This run uses the IHP SG13G2 PDK with a modified .lib file. The gates' delay, capacitance and power values were changed, so the results differ from those of the original IHP SG13G2. The other PDK files (.lef, .gds, wire RC) are unchanged.

**src/rtl/baud_gen_frac.sv**
```systemverilog
// baud_gen_frac: runtime-programmable fractional-N baud generator.
// Produces an oversample tick, a 1x bit tick and a mid-bit strobe for a UART.
// Build option: define BAUD_GEN_FRAC_EN to enable the fractional accumulator;
// without it every oversample interval is exactly the clamped integer divisor.
// Each interval's length is fixed when the interval starts, so a divisor change
// (deferred or immediate) only ever affects intervals that start afterwards.
module baud_gen_frac #(
  parameter int                DIV_W            = 16,
  parameter int                FRAC_W           = 4,
  parameter int                OVERSAMPLE       = 16,
  parameter logic [DIV_W-1:0]  DEFAULT_DIV_INT  = 27,
  parameter logic [FRAC_W-1:0] DEFAULT_DIV_FRAC = 2
) (
  input  logic                          clk,
  input  logic                          rst_n,
  input  logic                          en,
  input  logic                          resync,
  input  logic                          cfg_load,
  input  logic [DIV_W-1:0]              div_int,
  input  logic [FRAC_W-1:0]             div_frac,
  output logic                          os_tick,
  output logic                          bit_tick,
  output logic                          mid_tick,
  output logic [$clog2(OVERSAMPLE)-1:0] os_phase,
  output logic                          cfg_pending
);

  localparam int                PH_W      = $clog2(OVERSAMPLE);
  localparam logic [PH_W-1:0]   PH_LAST   = PH_W'(OVERSAMPLE - 1);
  localparam logic [PH_W-1:0]   PH_MID_M1 = PH_W'(OVERSAMPLE / 2 - 1);
  localparam logic [DIV_W-1:0]  DEF_DI    = (DEFAULT_DIV_INT < DIV_W'(2)) ? DIV_W'(2) : DEFAULT_DIV_INT;
  // The first interval after reset starts with acc=0, and 0 + frac never carries.
  localparam logic [DIV_W-1:0]  DEF_PER_M1 = DEF_DI - DIV_W'(1);

  logic [DIV_W-1:0] cnt;
  logic [DIV_W-1:0] per_m1;
  logic [DIV_W-1:0] act_int;
  logic [DIV_W-1:0] sh_int;

  logic             tick_now;
  logic             activate;
  logic [DIV_W-1:0] new_int;
  logic [DIV_W-1:0] new_di;
  logic [DIV_W-1:0] start_per_m1;

  // Decide whether this edge closes an interval and which divisor governs the next one
  always_comb begin
    tick_now = en && !resync && (cnt == per_m1);
    activate = cfg_pending && (tick_now || !en || resync);
    new_int  = activate ? sh_int : act_int;
    new_di   = (new_int < DIV_W'(2)) ? DIV_W'(2) : new_int;
  end

`ifdef BAUD_GEN_FRAC_EN
  logic [FRAC_W-1:0] act_frac;
  logic [FRAC_W-1:0] sh_frac;
  logic [FRAC_W-1:0] acc_next;
  logic [FRAC_W-1:0] new_frac;
  logic [FRAC_W-1:0] acc_base;
  logic [FRAC_W:0]   frac_sum;

  // Length of an interval starting now: integer part plus the accumulator carry
  always_comb begin
    new_frac     = activate ? sh_frac : act_frac;
    acc_base     = resync ? '0 : acc_next;
    frac_sum     = {1'b0, acc_base} + {1'b0, new_frac};
    start_per_m1 = new_di - DIV_W'(1) + DIV_W'(frac_sum[FRAC_W]);
  end

  // Fractional divisor registers; acc_next is the accumulator value committed at the interval's tick
  always_ff @(posedge clk or negedge rst_n) begin
    if (!rst_n) begin
      act_frac <= DEFAULT_DIV_FRAC;
      sh_frac  <= DEFAULT_DIV_FRAC;
      acc_next <= DEFAULT_DIV_FRAC;
    end else begin
      if (activate) act_frac <= sh_frac;
      if (cfg_load) sh_frac <= div_frac;
      if (resync || tick_now) acc_next <= frac_sum[FRAC_W-1:0];
    end
  end
`else
  logic unused_frac;
  assign unused_frac = ^{div_frac, DEFAULT_DIV_FRAC};

  // Length of an interval starting now: always the clamped integer divisor
  always_comb begin
    start_per_m1 = new_di - DIV_W'(1);
  end
`endif

  // Integer divisor shadow/active pair; a capture on an activation edge stays pending
  always_ff @(posedge clk or negedge rst_n) begin
    if (!rst_n) begin
      act_int     <= DEFAULT_DIV_INT;
      sh_int      <= DEFAULT_DIV_INT;
      cfg_pending <= 1'b0;
    end else begin
      if (activate) act_int <= sh_int;
      if (cfg_load) begin
        sh_int      <= div_int;
        cfg_pending <= 1'b1;
      end else if (activate) begin
        cfg_pending <= 1'b0;
      end
    end
  end

  // Interval counter, oversample phase and registered tick outputs
  always_ff @(posedge clk or negedge rst_n) begin
    if (!rst_n) begin
      cnt      <= '0;
      per_m1   <= DEF_PER_M1;
      os_phase <= '0;
      os_tick  <= 1'b0;
      bit_tick <= 1'b0;
      mid_tick <= 1'b0;
    end else if (resync) begin
      cnt      <= '0;
      per_m1   <= start_per_m1;
      os_phase <= '0;
      os_tick  <= 1'b0;
      bit_tick <= 1'b0;
      mid_tick <= 1'b0;
    end else if (!en) begin
      os_tick  <= 1'b0;
      bit_tick <= 1'b0;
      mid_tick <= 1'b0;
    end else if (tick_now) begin
      cnt      <= '0;
      per_m1   <= start_per_m1;
      os_phase <= os_phase + PH_W'(1);
      os_tick  <= 1'b1;
      bit_tick <= (os_phase == PH_LAST);
      mid_tick <= (os_phase == PH_MID_M1);
    end else begin
      cnt      <= cnt + DIV_W'(1);
      os_tick  <= 1'b0;
      bit_tick <= 1'b0;
      mid_tick <= 1'b0;
    end
  end

endmodule
```
**config.mk**
```make
export PLATFORM = ihp-sg13g2
export DESIGN_NAME = baud_gen_frac
export DESIGN_NICKNAME = d
export VERILOG_FILES = /design/src/rtl/baud_gen_frac.sv
export SDC_FILE = /design/constraint.sdc
export NUM_CORES = 1
export LEC_CHECK = 0
export ABC_AREA = 1
export BUFFER_PORTS_ARGS = -buffer_cell sg13g2_buf_2
export CORE_UTILIZATION = 59
export CTS_CLUSTER_DIAMETER = 120
export DETAILED_ROUTE_END_ITERATION = 10
export LIB_FILES = /design/modified/sg13g2_stdcell_typ_1p20V_25C.lib
export PLACE_DENSITY_LB_ADDON = 0.08
export SETUP_SLACK_MARGIN = 0.2
export SYNTH_ARGS = -nofsm -noshare
export SYNTH_HDL_FRONTEND = slang
export SYNTH_SLANG_ARGS = --single-unit
```
**constraint.sdc**
```tcl
create_clock -name clk -period 2.2 [get_ports clk]
set_input_delay 0.44 -clock clk [delete_from_list [all_inputs] [get_ports clk]]
set_output_delay 0.44 -clock clk [all_outputs]
set_load 0.02 [all_outputs]
```
**ihp-sg13g2_excerpts/config.mk**
```make
# Some lines of ihp-sg13g2/config.mk
# A value set with ?= is a default, which the design's own settings replace.
export DONT_USE_CELLS += \
sg13g2_lgcp_1 \
sg13g2_sighold \
sg13g2_slgcp_1 \
sg13g2_dfrbp_2
export IO_PLACER_V ?= Metal2
export IO_PLACER_H ?= Metal3
export CORE_MARGIN ?= 17.5
export PLACE_DENSITY ?= 0.65
export MIN_ROUTING_LAYER    ?= Metal2
export MAX_ROUTING_LAYER    ?= Metal5
```
**ihp-sg13g2_excerpts/tech.lef**
```lef
# Some lines of ihp-sg13g2/lef/sg13g2_tech.lef
LAYER Metal1
  TYPE ROUTING ;
  DIRECTION HORIZONTAL ;
  PITCH 0.42 ;
  WIDTH 0.16 ;
END Metal1
LAYER Metal2
  TYPE ROUTING ;
  DIRECTION VERTICAL ;
  PITCH 0.48 ;
  WIDTH 0.20 ;
END Metal2
LAYER Metal3
  TYPE ROUTING ;
  DIRECTION HORIZONTAL ;
  PITCH 0.42 ;
  WIDTH 0.20 ;
END Metal3
LAYER Metal4
  TYPE ROUTING ;
  DIRECTION VERTICAL ;
  PITCH 0.48 ;
  WIDTH 0.20 ;
END Metal4
LAYER Metal5
  TYPE ROUTING ;
  DIRECTION HORIZONTAL ;
  PITCH 0.42 ;
  WIDTH 0.20 ;
END Metal5
# Some lines of ihp-sg13g2/lef/sg13g2_stdcell.lef
SITE CoreSite
  CLASS CORE ;
  SIZE 0.48 BY 3.78 ;
END CoreSite
```
**ihp-sg13g2_excerpts/setRC.tcl**
```tcl
# Some lines of ihp-sg13g2/setRC.tcl
# Resistance in kohm and capacitance in pF, per um of wire. Final timing uses extracted values instead.
set_layer_rc -layer Metal2 -resistance 2.53519E-03 -capacitance 1.69121E-04
set_layer_rc -layer Metal3 -resistance 1.54329E-03 -capacitance 1.82832E-04
set_layer_rc -layer Metal4 -resistance 6.31424E-04 -capacitance 1.66454E-04
set_layer_rc -layer Metal5 -resistance 6.84051E-04 -capacitance 8.57431E-05
set_wire_rc -signal -resistance 2.07259E-03 -capacitance 1.73072E-04
set_wire_rc -clock -resistance 2.48603E-03 -capacitance 1.44812E-04
```
**ihp-sg13g2_excerpts/modified/cells.lib**
```liberty
/* Modified .lib (not the original IHP SG13G2 values) */
/* Excerpt of the modified library that the flow read. It holds, for a selection of cell families,
   the type with the most total area after synthesis (run 1). It also covers part of the worst setup
   path after synthesis (run 1). Some of that path's arcs have their delay table, with only the
   index points near the path's slews and loads. Further tables are examples, with their first few
   index points only. Other cells, attributes and tables are omitted. */
/* /design/modified/sg13g2_stdcell_typ_1p20V_25C.lib (modified) */
library (sg13g2_stdcell_typ_1p20V_25C) {
  delay_model : table_lookup;
  capacitive_load_unit (1,pf);
  leakage_power_unit : "1pW";
  time_unit : "1ns";
  voltage_unit : "1V";
  nom_voltage : 1.2;
  power_lut_template (POWER_7x7ds1) {
    variable_1 : input_transition_time;
    variable_2 : total_output_net_capacitance;
  }
  lu_table_template (TIMING_DELAY_7x7ds1) {
    variable_1 : input_net_transition;
    variable_2 : total_output_net_capacitance;
  }
  power_lut_template (passive_POWER_7x1ds1) {
    variable_1 : input_transition_time;
  }
  cell (sg13g2_a21oi_1) {
    area : 9.072;
    cell_leakage_power : 192.321;
    pin (Y) {
      direction : "output";
      function : "!((A1*A2)+B1)";
      timing () {
        related_pin : "A1";
        timing_sense : negative_unate;
        timing_type : combinational;
        cell_rise (TIMING_DELAY_7x7ds1) {
          index_1 ("0.0186, 0.0966, 0.174");
          index_2 ("0.001, 0.0234, 0.039");
          values ( \
            "0.0445647, 0.169768, 0.255299", \
            "0.0690154, 0.200604, 0.286538", \
            "0.0823998, 0.226529, 0.313557" \
          );
        }
      }
    }
    pin (A1) {
      direction : "input";
      capacitance : 0.0029235;
    }
    pin (A2) {
      direction : "input";
      capacitance : 0.00295801;
    }
    pin (B1) {
      direction : "input";
      capacitance : 0.00279194;
    }
  }
  cell (sg13g2_buf_8) {
    area : 23.5872;
    cell_leakage_power : 1129.08;
    pin (X) {
      direction : "output";
      function : "A";
      timing () {
        related_pin : "A";
        timing_sense : positive_unate;
        timing_type : combinational;
        cell_rise (TIMING_DELAY_7x7ds1) {
          index_1 ("0.0186, 0.0966");
          index_2 ("0.001, 0.1872");
          values ( \
            "0.0731902, 0.168611", \
            "0.122719, 0.21968" \
          );
        }
      }
    }
    pin (A) {
      direction : "input";
      capacitance : 0.00899407;
    }
  }
  cell (sg13g2_dfrbpq_1) {
    area : 48.9888;
    cell_leakage_power : 1082.29;
    pin (Q) {
      direction : "output";
      function : "IQ";
      timing () {
        related_pin : "CLK";
        timing_sense : non_unate;
        timing_type : rising_edge;
        cell_rise (TIMING_DELAY_7x7ds1) {
          index_1 ("0.0186, 0.0966");
          index_2 ("0.001, 0.0234, 0.039");
          values ( \
            "0.164128, 0.232634, 0.278116", \
            "0.203577, 0.272687, 0.318291" \
          );
        }
      }
    }
    pin (CLK) {
      direction : "input";
      capacitance : 0.00276968;
      internal_power () {
        rise_power (passive_POWER_7x1ds1) {
          index_1 ("0.0186, 0.0966");
          values ( \
            "0.0102735, 0.00991427" \
          );
        }
      }
    }
    pin (D) {
      direction : "input";
      capacitance : 0.00141962;
    }
    pin (RESET_B) {
      direction : "input";
      capacitance : 0.00508666;
    }
    ff (IQ,IQN) {
      clear : "RESET_B'";
      clocked_on : "CLK";
      next_state : "D";
    }
  }
  cell (sg13g2_inv_1) {
    area : 5.4432;
    cell_leakage_power : 90.0946;
    pin (Y) {
      direction : "output";
      function : "!(A)";
      timing () {
        related_pin : "A";
        timing_sense : negative_unate;
        timing_type : combinational;
        cell_fall (TIMING_DELAY_7x7ds1) {
          index_1 ("0.0186, 0.0966, 0.174");
          index_2 ("0.001, 0.0234, 0.039");
          values ( \
            "0.0262466, 0.0952356, 0.140723", \
            "0.0523831, 0.155562, 0.205236", \
            "0.066537, 0.200501, 0.258947" \
          );
        }
      }
    }
    pin (A) {
      direction : "input";
      capacitance : 0.00312552;
    }
  }
  cell (sg13g2_mux2_1) {
    area : 18.144;
    cell_leakage_power : 344.875;
    pin (X) {
      direction : "output";
      function : "(!S*A0)+(S*A1)";
      timing () {
        related_pin : "A0";
        timing_sense : positive_unate;
        timing_type : combinational;
        cell_rise (TIMING_DELAY_7x7ds1) {
          index_1 ("0.0186, 0.0966, 0.174");
          index_2 ("0.001, 0.0234");
          values ( \
            "0.0972031, 0.184091", \
            "0.140898, 0.228195", \
            "0.170631, 0.259027" \
          );
        }
      }
    }
    pin (A0) {
      direction : "input";
      capacitance : 0.00275274;
    }
    pin (A1) {
      direction : "input";
      capacitance : 0.00285576;
    }
    pin (S) {
      direction : "input";
      capacitance : 0.00499981;
    }
  }
  cell (sg13g2_nand2_1) {
    area : 7.2576;
    cell_leakage_power : 189.302;
    pin (Y) {
      direction : "output";
      function : "!(A*B)";
      timing () {
        related_pin : "A";
        timing_sense : negative_unate;
        timing_type : combinational;
        cell_rise (TIMING_DELAY_7x7ds1) {
          index_1 ("0.0186, 0.0966");
          index_2 ("0.001, 0.0234");
          values ( \
            "0.0274888, 0.105101", \
            "0.0528838, 0.156711" \
          );
        }
      }
    }
    pin (A) {
      direction : "input";
      capacitance : 0.0031168;
    }
    pin (B) {
      direction : "input";
      capacitance : 0.00321637;
    }
  }
  cell (sg13g2_nor2_1) {
    area : 7.2576;
    cell_leakage_power : 100.337;
    pin (Y) {
      direction : "output";
      function : "!(A+B)";
      timing () {
        related_pin : "B";
        timing_sense : negative_unate;
        timing_type : combinational;
        cell_fall (TIMING_DELAY_7x7ds1) {
          index_1 ("0.0186, 0.0966, 0.174");
          index_2 ("0.001, 0.0234");
          values ( \
            "0.0177703, 0.0597299", \
            "0.0349892, 0.0970226", \
            "0.0441803, 0.124867" \
          );
        }
      }
      internal_power () {
        related_pin : "B";
        rise_power (POWER_7x7ds1) {
          index_1 ("0.0186, 0.0966, 0.174");
          index_2 ("0.001, 0.0234, 0.039");
          values ( \
            "0.00285555, 0.00338965, 0.00339286", \
            "0.00274891, 0.00306585, 0.00311126", \
            "0.0029459, 0.00303757, 0.00306191" \
          );
        }
      }
    }
    pin (A) {
      direction : "input";
      capacitance : 0.0035576;
    }
    pin (B) {
      direction : "input";
      capacitance : 0.0034153;
    }
  }
  cell (sg13g2_o21ai_1) {
    area : 9.072;
    cell_leakage_power : 151.968;
    pin (Y) {
      direction : "output";
      function : "!((A1+A2)*B1)";
      timing () {
        related_pin : "A1";
        timing_sense : negative_unate;
        timing_type : combinational;
        cell_rise (TIMING_DELAY_7x7ds1) {
          index_1 ("0.0186, 0.0966");
          index_2 ("0.001, 0.0234, 0.039, 0.0648");
          values ( \
            "0.051468, 0.172193, 0.254858, 0.391174", \
            "0.0734182, 0.197145, 0.280027, 0.416536" \
          );
        }
      }
      internal_power () {
        related_pin : "B1";
        rise_power (POWER_7x7ds1) {
          index_1 ("0.0186, 0.0966");
          index_2 ("0.001, 0.0234");
          values ( \
            "0.00138091, 0.00179967", \
            "0.00125586, 0.00160722" \
          );
        }
      }
    }
    pin (A1) {
      direction : "input";
      capacitance : 0.00300068;
    }
    pin (A2) {
      direction : "input";
      capacitance : 0.00297313;
    }
    pin (B1) {
      direction : "input";
      capacitance : 0.00285657;
    }
  }
  cell (sg13g2_xnor2_1) {
    area : 14.5152;
    cell_leakage_power : 370.057;
    pin (Y) {
      direction : "output";
      function : "!(A^B)";
      timing () {
        related_pin : "A";
        timing_sense : non_unate;
        timing_type : combinational;
        cell_rise (TIMING_DELAY_7x7ds1) {
          index_1 ("0.0186, 0.0966, 0.174");
          index_2 ("0.001, 0.0234, 0.039");
          values ( \
            "0.0587478, 0.201328, 0.298455", \
            "0.0884928, 0.23607, 0.333589", \
            "0.106971, 0.266076, 0.364438" \
          );
        }
      }
    }
    pin (A) {
      direction : "input";
      capacitance : 0.004385;
    }
    pin (B) {
      direction : "input";
      capacitance : 0.00396888;
    }
  }
}
```
The following results are with the modified .lib, not the original.
## Use of the excerpt's cells after synthesis (run 1)

Instances and area:

| library cell | count | area of all instances (um^2) |
|---|---|---|
| dfrbpq_1 | 72 | 3527.2 |
| nor2_1 | 67 | 486.3 |
| o21ai_1 | 43 | 390.1 |
| nand2_1 | 37 | 268.5 |
| inv_1 | 44 | 239.5 |
| xnor2_1 | 16 | 232.2 |
| a21oi_1 | 14 | 127.0 |
| mux2_1 | 7 | 127.0 |
| buf_8 | 3 | 70.8 |
| types not in the excerpt (16) | 87 | 925.2 |
| all cells | 390 | 6393.8 |

## Worst setup path after synthesis (run 1), arc by arc

OpenSTA, ideal clock, no wires.

- Path type: input -> register
- Input arrival: 0.4400 ns

Arcs:

| library cell | arc | transitions | slew at the input (ns) | fanout | load capacitance (pF) | arc delay (ns) | arrival at the output (ns) |
|---|---|---|---|---|---|---|---|
| inv_1 | A to Y | fall to rise | 0.0000 | 4 | 0.0119 | 0.0590 | 0.4990 |
| nand2_1 | A to Y | rise to fall | 0.0694 | 2 | 0.0066 | 0.0868 | 0.5857 |
| inv_1 | A to Y | fall to rise | 0.0702 | 1 | 0.0032 | 0.0542 | 0.6400 |
| nor2b_2 | B_N to Y | rise to rise | 0.0421 | 2 | 0.0160 | 0.1087 | 0.7487 |
| buf_8 | A to X | rise to rise | 0.0679 | 10 | 0.0495 | 0.1296 | 0.8783 |
| nor3_1 | C to Y | rise to fall | 0.0521 | 2 | 0.0065 | 0.0393 | 0.9176 |
| o21ai_1 | A1 to Y | fall to rise | 0.0311 | 4 | 0.0235 | 0.1768 | 1.0944 |
| nor2_1 | A to Y | rise to fall | 0.2024 | 1 | 0.0031 | 0.0642 | 1.1586 |
| nand2_1 | A to Y | fall to rise | 0.0428 | 3 | 0.0130 | 0.0813 | 1.2399 |
| inv_1 | A to Y | rise to fall | 0.0835 | 1 | 0.0063 | 0.0709 | 1.3107 |
| nor4_2 | D to Y | fall to rise | 0.0497 | 6 | 0.0217 | 0.1602 | 1.4709 |
| inv_2 | A to Y | rise to fall | 0.1969 | 1 | 0.0063 | 0.0763 | 1.5473 |
| nor3_2 | C to Y | fall to rise | 0.0565 | 2 | 0.0066 | 0.0676 | 1.6149 |
| nor2b_1 | A to Y | rise to fall | 0.0674 | 1 | 0.0033 | 0.0341 | 1.6490 |
| nor2_1 | B to Y | fall to rise | 0.0223 | 1 | 0.0035 | 0.0416 | 1.6907 |
| nor2_1 | B to Y | rise to fall | 0.0398 | 1 | 0.0014 | 0.0234 | 1.7140 |

- Arrival: 1.7140 ns
- Required time: 2.0770 ns
- Path slack: 0.3629 ns

The following results are with the modified .lib, not the original.
==> results of run 1 <==
[metrics by stage]
step	setup slack (ps)	instances
after floorplan	363	390
after global placement	122	448
after detailed placement	91.4	448
after CTS	201	478
after global routing	-28.0	493
final	150	493
[path summary, 6_finish.rpt]
check / slack (ps) / from / endpoint
worst max-delay path: 150 / cnt[5] / per_m1[13]
worst min-delay path: 120 / div_int[1] / sh_int[1]
worst max register to register: 150 / cnt[5] / per_m1[13]
worst min register to register: 290 / os_phase[3] / mid_tick
max in group asynchronous: 1250 / rst_n / cnt[2]
min in group asynchronous: 280 / rst_n / sh_int[1]
[cell type report]
class / instances / area [um2] / area share
clock buffers: 25 / 464 / 0.0616
inverters: 48 / 270 / 0.0359
multi-input cells: 260 / 2470 / 0.327
flip-flops and latches: 72 / 3530 / 0.469
repair buffers: 88 / 802 / 0.106
[critical path: stages, from the launching register on]
cell      delay (ps)
dfrbpq_2         220
xnor2_1          130
nand2_1           90
nor2_1            70
nand2_2          110
nor2_2            70
nor2b_2           60
nor2b_2          100
buf_8            140
nor2_2            30
nor2_2            70
o21ai_1          100
nor2_2            80
nand2_2          120
nor4_2           220
buf_2            180
a21oi_2           50
o21ai_1           70
o21ai_1           40
[routing by layer]
layer / global-route usage / vias to the layer above / routed length [um]
Metal1: - / 1508 / -
Metal2: 0.191 / 1205 / 5430
Metal3: 0.115 / 73 / 4250
Metal4: 0 / 0 / 349
Metal5: 0 / - / 0
[cells in the mapped netlist]
| master | n | share of area |
|---|---|---|
| nor3_2 | 4 | 0.010 |
| nor3_1 | 25 | 0.035 |
| dfrbpq_1 | 72 | 0.55 |
| nor2b_1 | 17 | 0.024 |
| mux2_1 | 7 | 0.020 |
| nor2_1 | 67 | 0.076 |
| inv_1 | 44 | 0.037 |
| o21ai_1 | 43 | 0.061 |
| buf_1 | 6 | 0.0068 |
| xor2_1 | 1 | 0.0023 |
| xnor2_1 | 16 | 0.036 |
| nor2b_2 | 5 | 0.0099 |
| a21o_1 | 2 | 0.0040 |
| buf_16 | 1 | 0.0071 |
| nand4_1 | 1 | 0.0017 |
| buf_8 | 3 | 0.011 |
| nand2_1 | 37 | 0.042 |
| nor2_2 | 8 | 0.014 |
| nand3_1 | 1 | 0.0014 |
| nand2_2 | 5 | 0.0085 |
| nand2b_1 | 1 | 0.0014 |
| inv_2 | 4 | 0.0045 |
| a21oi_1 | 14 | 0.020 |
| a22oi_1 | 4 | 0.0068 |
| nor4_2 | 2 | 0.0068 |
[flip-flops by register name (all words and copies together) (netlist names)]
signal and count:
act_int 16, bit_tick 1, cfg_pending 1, cnt 16, mid_tick 1, os_phase 4, os_tick 1, per_m1 16
sh_int 16
[where the power goes]
group	total, W	internal [W]	switching [W]
clock network	0.000959	0.000606	0.000353
registers	0.00183	0.00178	0.0000482
logic	0.000372	0.000180	0.000192
total	0.00316	0.00256	0.000594
[what timing repair did]
| item | in CTS | in global routing |
|---|---|---|
| resized for setup | 3 | 11 |
| setup buffers | 5 | 15 |
| pin swaps | 5 | 18 |
| setup endpoints to repair | 10 | 18 |
| hold buffers | 0 | 0 |
[layout by cell type (no fill, tap or decap)]
cell type   n
a22oi_1     4
buf_2      44
nand2b_1    1
nand3_1     1
mux2_1      7
o21ai_1    43
a21o_1      2
nand4_1     1
a21oi_1    13
nand2_1    35
a21oi_2     1
nor2b_1    17
xnor2_1    16
dfrbpq_1   68
dfrbpq_2    4
nor3_2      4
nor3_1     25
buf_1      46
buf_8      22
nor4_2      2
buf_4       1
nor2b_2     5
inv_2       5
nor2_1     63
nand2_2     7
xor2_1      1
nor2_2     12
inv_1      43
[logic make-up after synthesis]
family          share of synthesized area
simple gates                        0.231
flops                               0.552
compound gates                     0.0916
buf+inv                            0.0670
xor+xnor                           0.0386
mux                                0.0199
==> reports/metrics.cfg, run 1 <==
[outcome]
status = finished, violations left
violations = max-fanout violations

[clock_network]
cts_buffers = 17
cts_tree = built
h-tree-depth = 4
clkTransAtPathRegs_ps = 50
cts_sinks = 72
clockBufferDepth = 2
clock-root-buffer = buf_4
worstSkewPairLatency_ps = 460

[floorplan]
dieArea_mm2 = 0.0193
initial_core_util = 0.604
ios = 33
coreArea_mm2 = 0.0106
die_y_um = 139
core.rowCount = 27
die-width_um = 139
tapCellCount = 0

[logic_synthesis]
syn-num-nets = 415
syn_area_per_cell_um2 = 16.4
syn_area_mm2 = 0.00639
yosys.cell_types.count = 25
syn_inst = 390
ys.warnings.count = 1
yosys_register_bits = 72
synth.yosys.seq_area_share = 0.552

[route]
vias_per_cell = 5.65
ant_nets = 0
wl_per_cell_um = 20.3
vias = 2786
drc = 0
routed_wl_um = 10000
drt_iter0_markers = 221
firstDrtPassIters = 4

[grt]
grt_antenna_before_repair = 0
gr-total-overflow = 0
grt_pass1_wl_um = 16300
track_usage = 0.0742
grt_max_degree = 17
grt_pass1_vias = 2824

[sta]
finalSetupTns_ps = 0
tightest_slew_ps = 307
layout_min_cycle_time_ps = 2050
slew_headroom = 0.878
hold_viol = 0
clock-skew-final_ps = 4.06
finalCritPeriodShare = 0.932
drv_fanout = 1
finalSetupViolations = 0
clock.fmax_ghz = 0.488
drv_slew = 0
rsz0062_at_grt = yes
whs_ps = 119

[job]
cap_violations = 0

[critical_path]
crit_type = reg -> reg
path_max_fanout = 5
worstSetupEndpointType = flip-flop
reg2reg_depth = 18
cp.arrival_ps = 2390
critPathLaunchType = flip-flop
required_ps = 2540

[pwr]
total_power_w = 0.00316
pwr_density_cell_mw_per_mm2 = 419
p_leak_nw = 451
vdd.ir_drop.worst_uv = 5390

[layout]
drive_above_1_share = 0.217
syn2layout_area_growth_pct = 17.9
diodes = 0
nNetsFinal = 512
fin_util = 0.712
fill_cells = 493
fin_area_mm2 = 0.00754

[hold_path]
whs_path_depth = 2
hold_class = in -> reg

[placed_design]
dpl_cell_area_mm2 = 0.00685
place_hpwl_um = 7390
portBuffers = 28
place_congestion = 0.459

Note: power is estimated with default switching activity, not from simulation.
==> inputs of run 2 (changes only) <==
--- a/config.mk
+++ b/config.mk
@@ -7,7 +7,7 @@
 export LEC_CHECK = 0
 export ABC_AREA = 1
 export BUFFER_PORTS_ARGS = -buffer_cell sg13g2_buf_2
-export CORE_UTILIZATION = 59
+export CORE_UTILIZATION = 50
 export CTS_CLUSTER_DIAMETER = 120
 export DETAILED_ROUTE_END_ITERATION = 10
 export LIB_FILES = /design/modified/sg13g2_stdcell_typ_1p20V_25C.lib
The following results are with the modified .lib, not the original.
==> reports/metrics.cfg, run 2 (synthesis gave the netlist of run 1 again) <==
[floorplan]
die_y_um = 148  ; +6.5%
tapCellCount = 0  ; unchanged
coreArea_mm2 = 0.0124  ; +17%
initial_core_util = 0.517  ; -0.0872
dieArea_mm2 = 0.0219  ; +13%
core.rowCount = 29  ; +7.4%
ios = 33  ; unchanged
die-width_um = 148  ; +6.5%

[placed_design]
place_inst = 447  ; -0.22%
place_congestion = 0.467  ; +1.8%
pre_cts_ws_ps = -21.1  ; -112 ps
place_hpwl_um = 7620  ; +3.0%
portBuffers = 28  ; unchanged

[sta]
tightest_slew_ps = 330  ; +23.2 ps
whs_ps = 120  ; +1.05 ps
clock.fmax_ghz = 0.500  ; +2.5%
slew_headroom = 0.868  ; -0.00925
hold_viol = 0  ; unchanged
finalCritPeriodShare = 0.909  ; -0.0229
drv_fanout = 1  ; unchanged
layout_min_cycle_time_ps = 2000  ; -50.3 ps
drv_slew = 0  ; unchanged
finalSetupViolations = 0  ; unchanged
rsz0062_at_grt = yes
clock-skew-final_ps = 4.01  ; -0.0478 ps
setup_ws_ps = 200  ; +50.3 ps

[critical_path]
critPathLaunchType = flip-flop
worstSetupEndpointType = flip-flop
crit_type = reg -> reg
crit_start = per_m1[12]
endpoint = per_m1[12]
path_max_fanout = 7  ; +2
reg2reg_depth = 17  ; -1
r2r_slack_ps = 200  ; +50 ps
cp.arrival_ps = 2330  ; -60 ps
rr_endpoint = per_m1[12]
rr_startpoint = per_m1[12]
required_ps = 2530  ; about the same

[clock_network]
cts_buffers = 17  ; unchanged
cts_sinks = 72  ; unchanged
ctsHoldBuffers = 0  ; unchanged
h-tree-depth = 4  ; unchanged
worstSkewPairLatency_ps = 460  ; about the same
cts_tree = built
clockBufferDepth = 2  ; unchanged
clock-root-buffer = buf_4
clkTransAtPathRegs_ps = 50  ; about the same

[pwr]
pwr_density_cell_mw_per_mm2 = 420  ; +0.27%
p_leak_nw = 673  ; +49%
p_switching_w = 0.000582  ; -1.9%
seq_power_share = 0.585  ; +0.007
p_comb_frac = 0.109  ; -0.009
clkPwrFrac = 0.307  ; +0.003
p_int_w = 0.00254  ; -0.72%
p_sw_frac = 0.186  ; -0.00183
vdd.ir_drop.worst_uv = 7620  ; +41%

[layout]
final_common_cell = dfrbpq_1
nNetsFinal = 505  ; -1.4%
drive_above_1_share = 0.220  ; +0.00313
syn2layout_area_growth_pct = 16.5
final_cell_mix = 65 x dfrbpq_1, 64 x nor2_1, 45 x buf_1
diodes = 0  ; unchanged
instances_no_fill = 486  ; -1.4%
fill_cells = 653  ; +32%

[grt]
grt_pass1_wl_um = 16700  ; +2.5%
gr-total-overflow = 0  ; unchanged
grt_antenna_before_repair = 0  ; unchanged
track_usage = 0.0671  ; -0.00712
grt_max_degree = 17  ; unchanged
grt_pass1_vias = 2830  ; +0.21%

[job]
cap_violations = 0  ; unchanged

[route]
ant_nets = 0  ; unchanged
vias = 2680  ; -3.8%
vias_per_cell = 5.51  ; -2.4%
wl_per_cell_um = 20.3  ; about the same
drt_iter0_markers = 122  ; -45%
firstDrtPassIters = 4  ; unchanged
drc = 0  ; unchanged
routed_wl_um = 9880  ; -1.5%

[outcome]
status = finished, violations left
violations = max-fanout violations

[hold_path]
hold_class = in -> reg

==> run 2: worst min-delay path by stage <==
| stage | start | to | slack, ps | cells after the start |
|---|---|---|---|---|
| 2_1_floorplan | sh_int[1] | sh_int[1] | 280 | 2 |
| 3_3_place_gp | os_phase[3] | mid_tick | 270 | 1 |
| 3_5_place_dp | os_phase[3] | mid_tick | 280 | 1 |
| 4_1_cts | div_int[3] | sh_int[3] | 100 | 2 |
| 5_1_grt | div_int[0] | sh_int[0] | 90 | 2 |
| 6_report | div_int[3] | sh_int[3] | 120 | 2 |
==> run 2: cell type report <==
| cell class | count | area, um2 | share of cell area |
|---|---|---|---|
| clock buffer | 25 | 464 | 0.0624 |
| inverter | 48 | 270 | 0.0363 |
| timing repair buffer | 81 | 682 | 0.0916 |
| sequential | 72 | 3540 | 0.475 |
| multi-input combinational | 260 | 2490 | 0.334 |
==> run 2: repair_timing <==
item | in CTS | in global routing
pin swaps | 8 | 10
hold endpoints to repair | 0 | 0
gates cloned | 0 | 0
endpoints found under the setup margin | 13 | 19
setup buffers | 7 | 7
gates resized for setup | 10 | 12
==> run 2: metal layers <==
layer   vias up  GRT usage  routed length (um)
Metal1     1499          -                   -
Metal2     1150      0.173                5440
Metal3       31      0.104                4290
Metal4        0          0                 163
Metal5        -          0                   0
==> run 2: power by group through the flow <==
stage               combinational, W  clock (W)  sequential [W]
floorplan                   0.000240          0         0.00183
global placement            0.000317          0         0.00185
detailed placement          0.000323          0         0.00185
CTS                         0.000332   0.000977         0.00183
global route                0.000384    0.00104         0.00184
finish                      0.000340   0.000959         0.00183
==> run 2: critical path: stages (launching register included) <==
cell	delay [ps]
dfrbpq_1	210
xnor2_1	130
nand2_1	100
nor2_1	70
nand2_2	100
nor2_2	60
nor2b_2	50
nor2b_2	130
buf_2	190
nor2b_2	40
nor2_2	60
o21ai_1	40
nor2_1	70
nand2_2	110
nor4_2	220
buf_1	160
a21oi_1	60
a22oi_1	70
==> run 2: through the flow <==
step | setup TNS, ps | cell area (um2) | util | total power (W)
2_1_floorplan | 0 | 6390 | - | 0.00207
3_3_place_gp | 0 | 6790 | 0.550 | 0.00216
3_5_place_dp | -21.1 | 6790 | 0.550 | 0.00217
4_1_cts | 0 | 7330 | 0.593 | 0.00314
5_1_grt | -2.98 | 7450 | 0.602 | 0.00326
6_report | 0 | 7450 | 0.602 | 0.00313
==> inputs of run 3 (changes only) <==
--- a/config.mk
+++ b/config.mk
@@ -5,8 +5,8 @@
 export SDC_FILE = /design/constraint.sdc
 export NUM_CORES = 1
 export LEC_CHECK = 0
-export ABC_AREA = 1
 export BUFFER_PORTS_ARGS = -buffer_cell sg13g2_buf_2
+export CORE_ASPECT_RATIO = 1.5
 export CORE_UTILIZATION = 50
 export CTS_CLUSTER_DIAMETER = 120
 export DETAILED_ROUTE_END_ITERATION = 10
The following results are with the modified .lib, not the original.
==> reports/metrics.cfg, run 3 <==
[route]
firstDrtPassIters = 4  ; unchanged
vias = 2767  ; +3.2%
drt_iter0_markers = 191  ; +57%
wl_metal2_um = 6240  ; +15%
wl_metal3_um = 4300  ; +0.28%
routed_wl_um = 10800  ; +8.8%
drc = 0  ; unchanged
wl_metal4_um = 214  ; +31%
ant_nets = 0  ; unchanged
wl_per_cell_um = 24.0  ; +18%
highest_layer = Metal4
vias_per_cell = 6.18  ; +12%

[floorplan]
initial_core_util = 0.514  ; -0.00331
coreArea_mm2 = 0.0132  ; +7.0%
die-width_um = 130  ; -12%
dieArea_mm2 = 0.0231  ; +5.5%
tapCellCount = 0  ; unchanged
ios = 33  ; unchanged
die_y_um = 178  ; +20%
core.rowCount = 37  ; +28%

[sta]
setup_ws_ps = 391  ; +191 ps
whs_ps = 175  ; +55.0 ps
clock-skew-final_ps = 13.8  ; +9.80 ps
slew_headroom = 0.877  ; +0.00883
tightest_slew_ps = 308  ; -22.1 ps
finalCritPeriodShare = 0.822  ; -0.0867
finalSetupTns_ps = 0  ; unchanged
drv_fanout = 1  ; unchanged
hold_viol = 0  ; unchanged
rsz0062_at_grt = no
layout_min_cycle_time_ps = 1810  ; -191 ps
clock.fmax_ghz = 0.553  ; +11%
drv_slew = 0  ; unchanged
finalSetupViolations = 0  ; unchanged

[placed_design]
place_hpwl_um = 8290  ; +8.8%
pre_cts_ws_ps = 234  ; +255 ps
dpl_cell_area_mm2 = 0.00710  ; +4.5%
place_congestion = 0.477  ; +2.0%
portBuffers = 28  ; unchanged

[logic_synthesis]
yosys.area.top_type = dfrbpq_1
ys.warnings.count = 1  ; unchanged
synth_comb_area_leader = simple AND/OR/NAND/NOR gates
synthMuxAreaShare = 0.0940  ; +0.0741
syn_inst = 376  ; -3.6%
syn_area_per_cell_um2 = 18.1  ; +10%
synth_top_area_frac = 0.519  ; -0.0326
synth_area_leaders = dfrbpq_1 52%, mux2_1 8.8%, o21ai_1 4.8%
syn_area_mm2 = 0.00679  ; +6.3%
synth_top_cells_by_count = 72 x dfrbpq_1, 36 x o21ai_1, 33 x mux2_1, 29 x nor2_1, 26 x nand2_1
synth_compound_area_frac = 0.0916  ; about the same
syn-num-nets = 401  ; -3.4%
synth.yosys.seq_area_share = 0.519  ; -0.0326
synth_xor_area_frac = 0.0748  ; +0.0362
yosysMostFrequentCell = dfrbpq_1
synth-simple-area-share = 0.182  ; -0.0489
synth_ff_type = dfrbpq_1
yosys_register_bits = 72  ; unchanged
yosys.cell_types.count = 32  ; +28%

[critical_path]
critPathLaunchType = flip-flop
crit_type = reg -> reg
rr_startpoint = cnt[15]
path_max_fanout = 7  ; unchanged
crit_slowest_cell = dfrbpq_1
crit_start = cnt[15]
rr_endpoint = per_m1[10]
required_ps = 2490  ; -40 ps
worstSetupEndpointType = flip-flop
reg2reg_depth = 9  ; -8
cpMostUsedCell = o21ai_1
cp.arrival_ps = 2100  ; -230 ps
r2r_slack_ps = 390  ; +190 ps
path_cells = xnor2_1 -> nand4_1 -> nor4_2 -> o21ai_1 -> buf_4 -> buf_2 -> mux2_1 -> xor2_1 -> o21ai_1
worst_path_largest_cell_delay_ps = 240  ; +20 ps

[clock_network]
clkTransAtPathRegs_ps = 40  ; about the same
cts_sinks = 72  ; unchanged
h-tree-depth = 4  ; unchanged
ctsHoldBuffers = 0  ; unchanged
clock-root-buffer = buf_8
worstSkewPairLatency_ps = 410  ; -50 ps
clockBufferDepth = 2  ; unchanged
cts_tree = built
cts_buffers = 17  ; unchanged

[outcome]
status = finished, violations left
violations = max-fanout violations

[pwr]
p_leak_nw = 739  ; +9.8%
total_power_w = 0.00379  ; +21%
vdd.ir_drop.worst_uv = 8420  ; +11%
pwr_density_cell_mw_per_mm2 = 475  ; +13%

[grt]
gr-total-overflow = 0  ; unchanged
track_usage = 0.0695  ; +0.00245
grt_pass1_vias = 2836  ; +0.21%
grt_pass1_wl_um = 17700  ; +6.4%
grt_antenna_before_repair = 0  ; unchanged
grt_max_degree = 17  ; unchanged

[layout]
diodes = 0  ; unchanged
final_common_cell = dfrbpq_1
nNetsFinal = 467  ; -7.5%
syn2layout_area_growth_pct = 17.2
drive_above_1_share = 0.152  ; -0.0684
final_cell_mix = 70 x dfrbpq_1, 44 x buf_2, 36 x o21ai_1
fill_cells = 685  ; +4.9%
fin_area_mm2 = 0.00797  ; +7.0%

[hold_path]
holdPathEnd = sh_int[0]
min_from = div_int[0]
whs_path_depth = 2  ; unchanged
hold_class = in -> reg

[job]
cap_violations = 0  ; unchanged

[run 3: logic make-up (layout without fill, tap and decap cells)]
kind of cell / Yosys count / after routing
muxes: 35 / 35
buffers and inverters: 29 / 101
AOI/OAI and AO/OA: 66 / 66
and+or+nand+nor: 139 / 139
xor gates and xnor gates: 35 / 35
DFF: 72 / 72
[run 3: power breakdown]
part / switching, W / internal, W
logic: 0.000151 / 0.000188
registers: 0.0000726 / 0.00179
clock network: 0.000447 / 0.00114
total: 0.000670 / 0.00311
[run 3: through the flow]
stage / util / instances
3_3_place_gp: 0.536 / 417
4_1_cts: 0.599 / 443
2_1_floorplan: - / 376
3_5_place_dp: 0.537 / 418
5_1_grt: 0.602 / 448
6_report: 0.602 / 448
[run 3: worst max-delay path by stage]
| stage | slack, ps | to | cells after the start |
|---|---|---|---|
| global placement | 270 | per_m1[11] | 9 |
| global route | 200 | per_m1[13] | 10 |
| CTS | 200 | per_m1[11] | 9 |
| finish | 390 | per_m1[10] | 9 |
| floorplan | 610 | per_m1[13] | 9 |
| detailed placement | 230 | per_m1[11] | 9 |
[run 3: cell type report]
cell class	instances	area, um2	share of cell area
Clock buffer	25	822	0.103
Inverter	11	59.9	0.00752
Multi-Input combinational cell	275	3010	0.378
Sequential cell	72	3530	0.443
Timing Repair Buffer	65	544	0.0683
[run 3: what timing repair did]
item                                    in CTS  in global routing
pin swaps                                    1                  4
endpoints found under the hold margin        0                  0
setup buffers                                0                  5
endpoints found under the setup margin       1                 17
gates resized for setup                      0                  4
[run 3: worst max-delay path, delay by kind of cell (launching register included)]
kind / cells / cell delay [ps]
AOI/OAI and AO/OA: 2 / 210
xor gates and xnor gates: 2 / 250
buffers and inverters: 2 / 350
DFF: 1 / 240
muxes: 1 / 210
and+or+nand+nor: 2 / 440
[run 3: layer usage]
metal   vias up  track usage
Metal5        -            0
Metal4        0            0
Metal3       46       0.0959
Metal2     1212        0.197
Metal1     1509            -
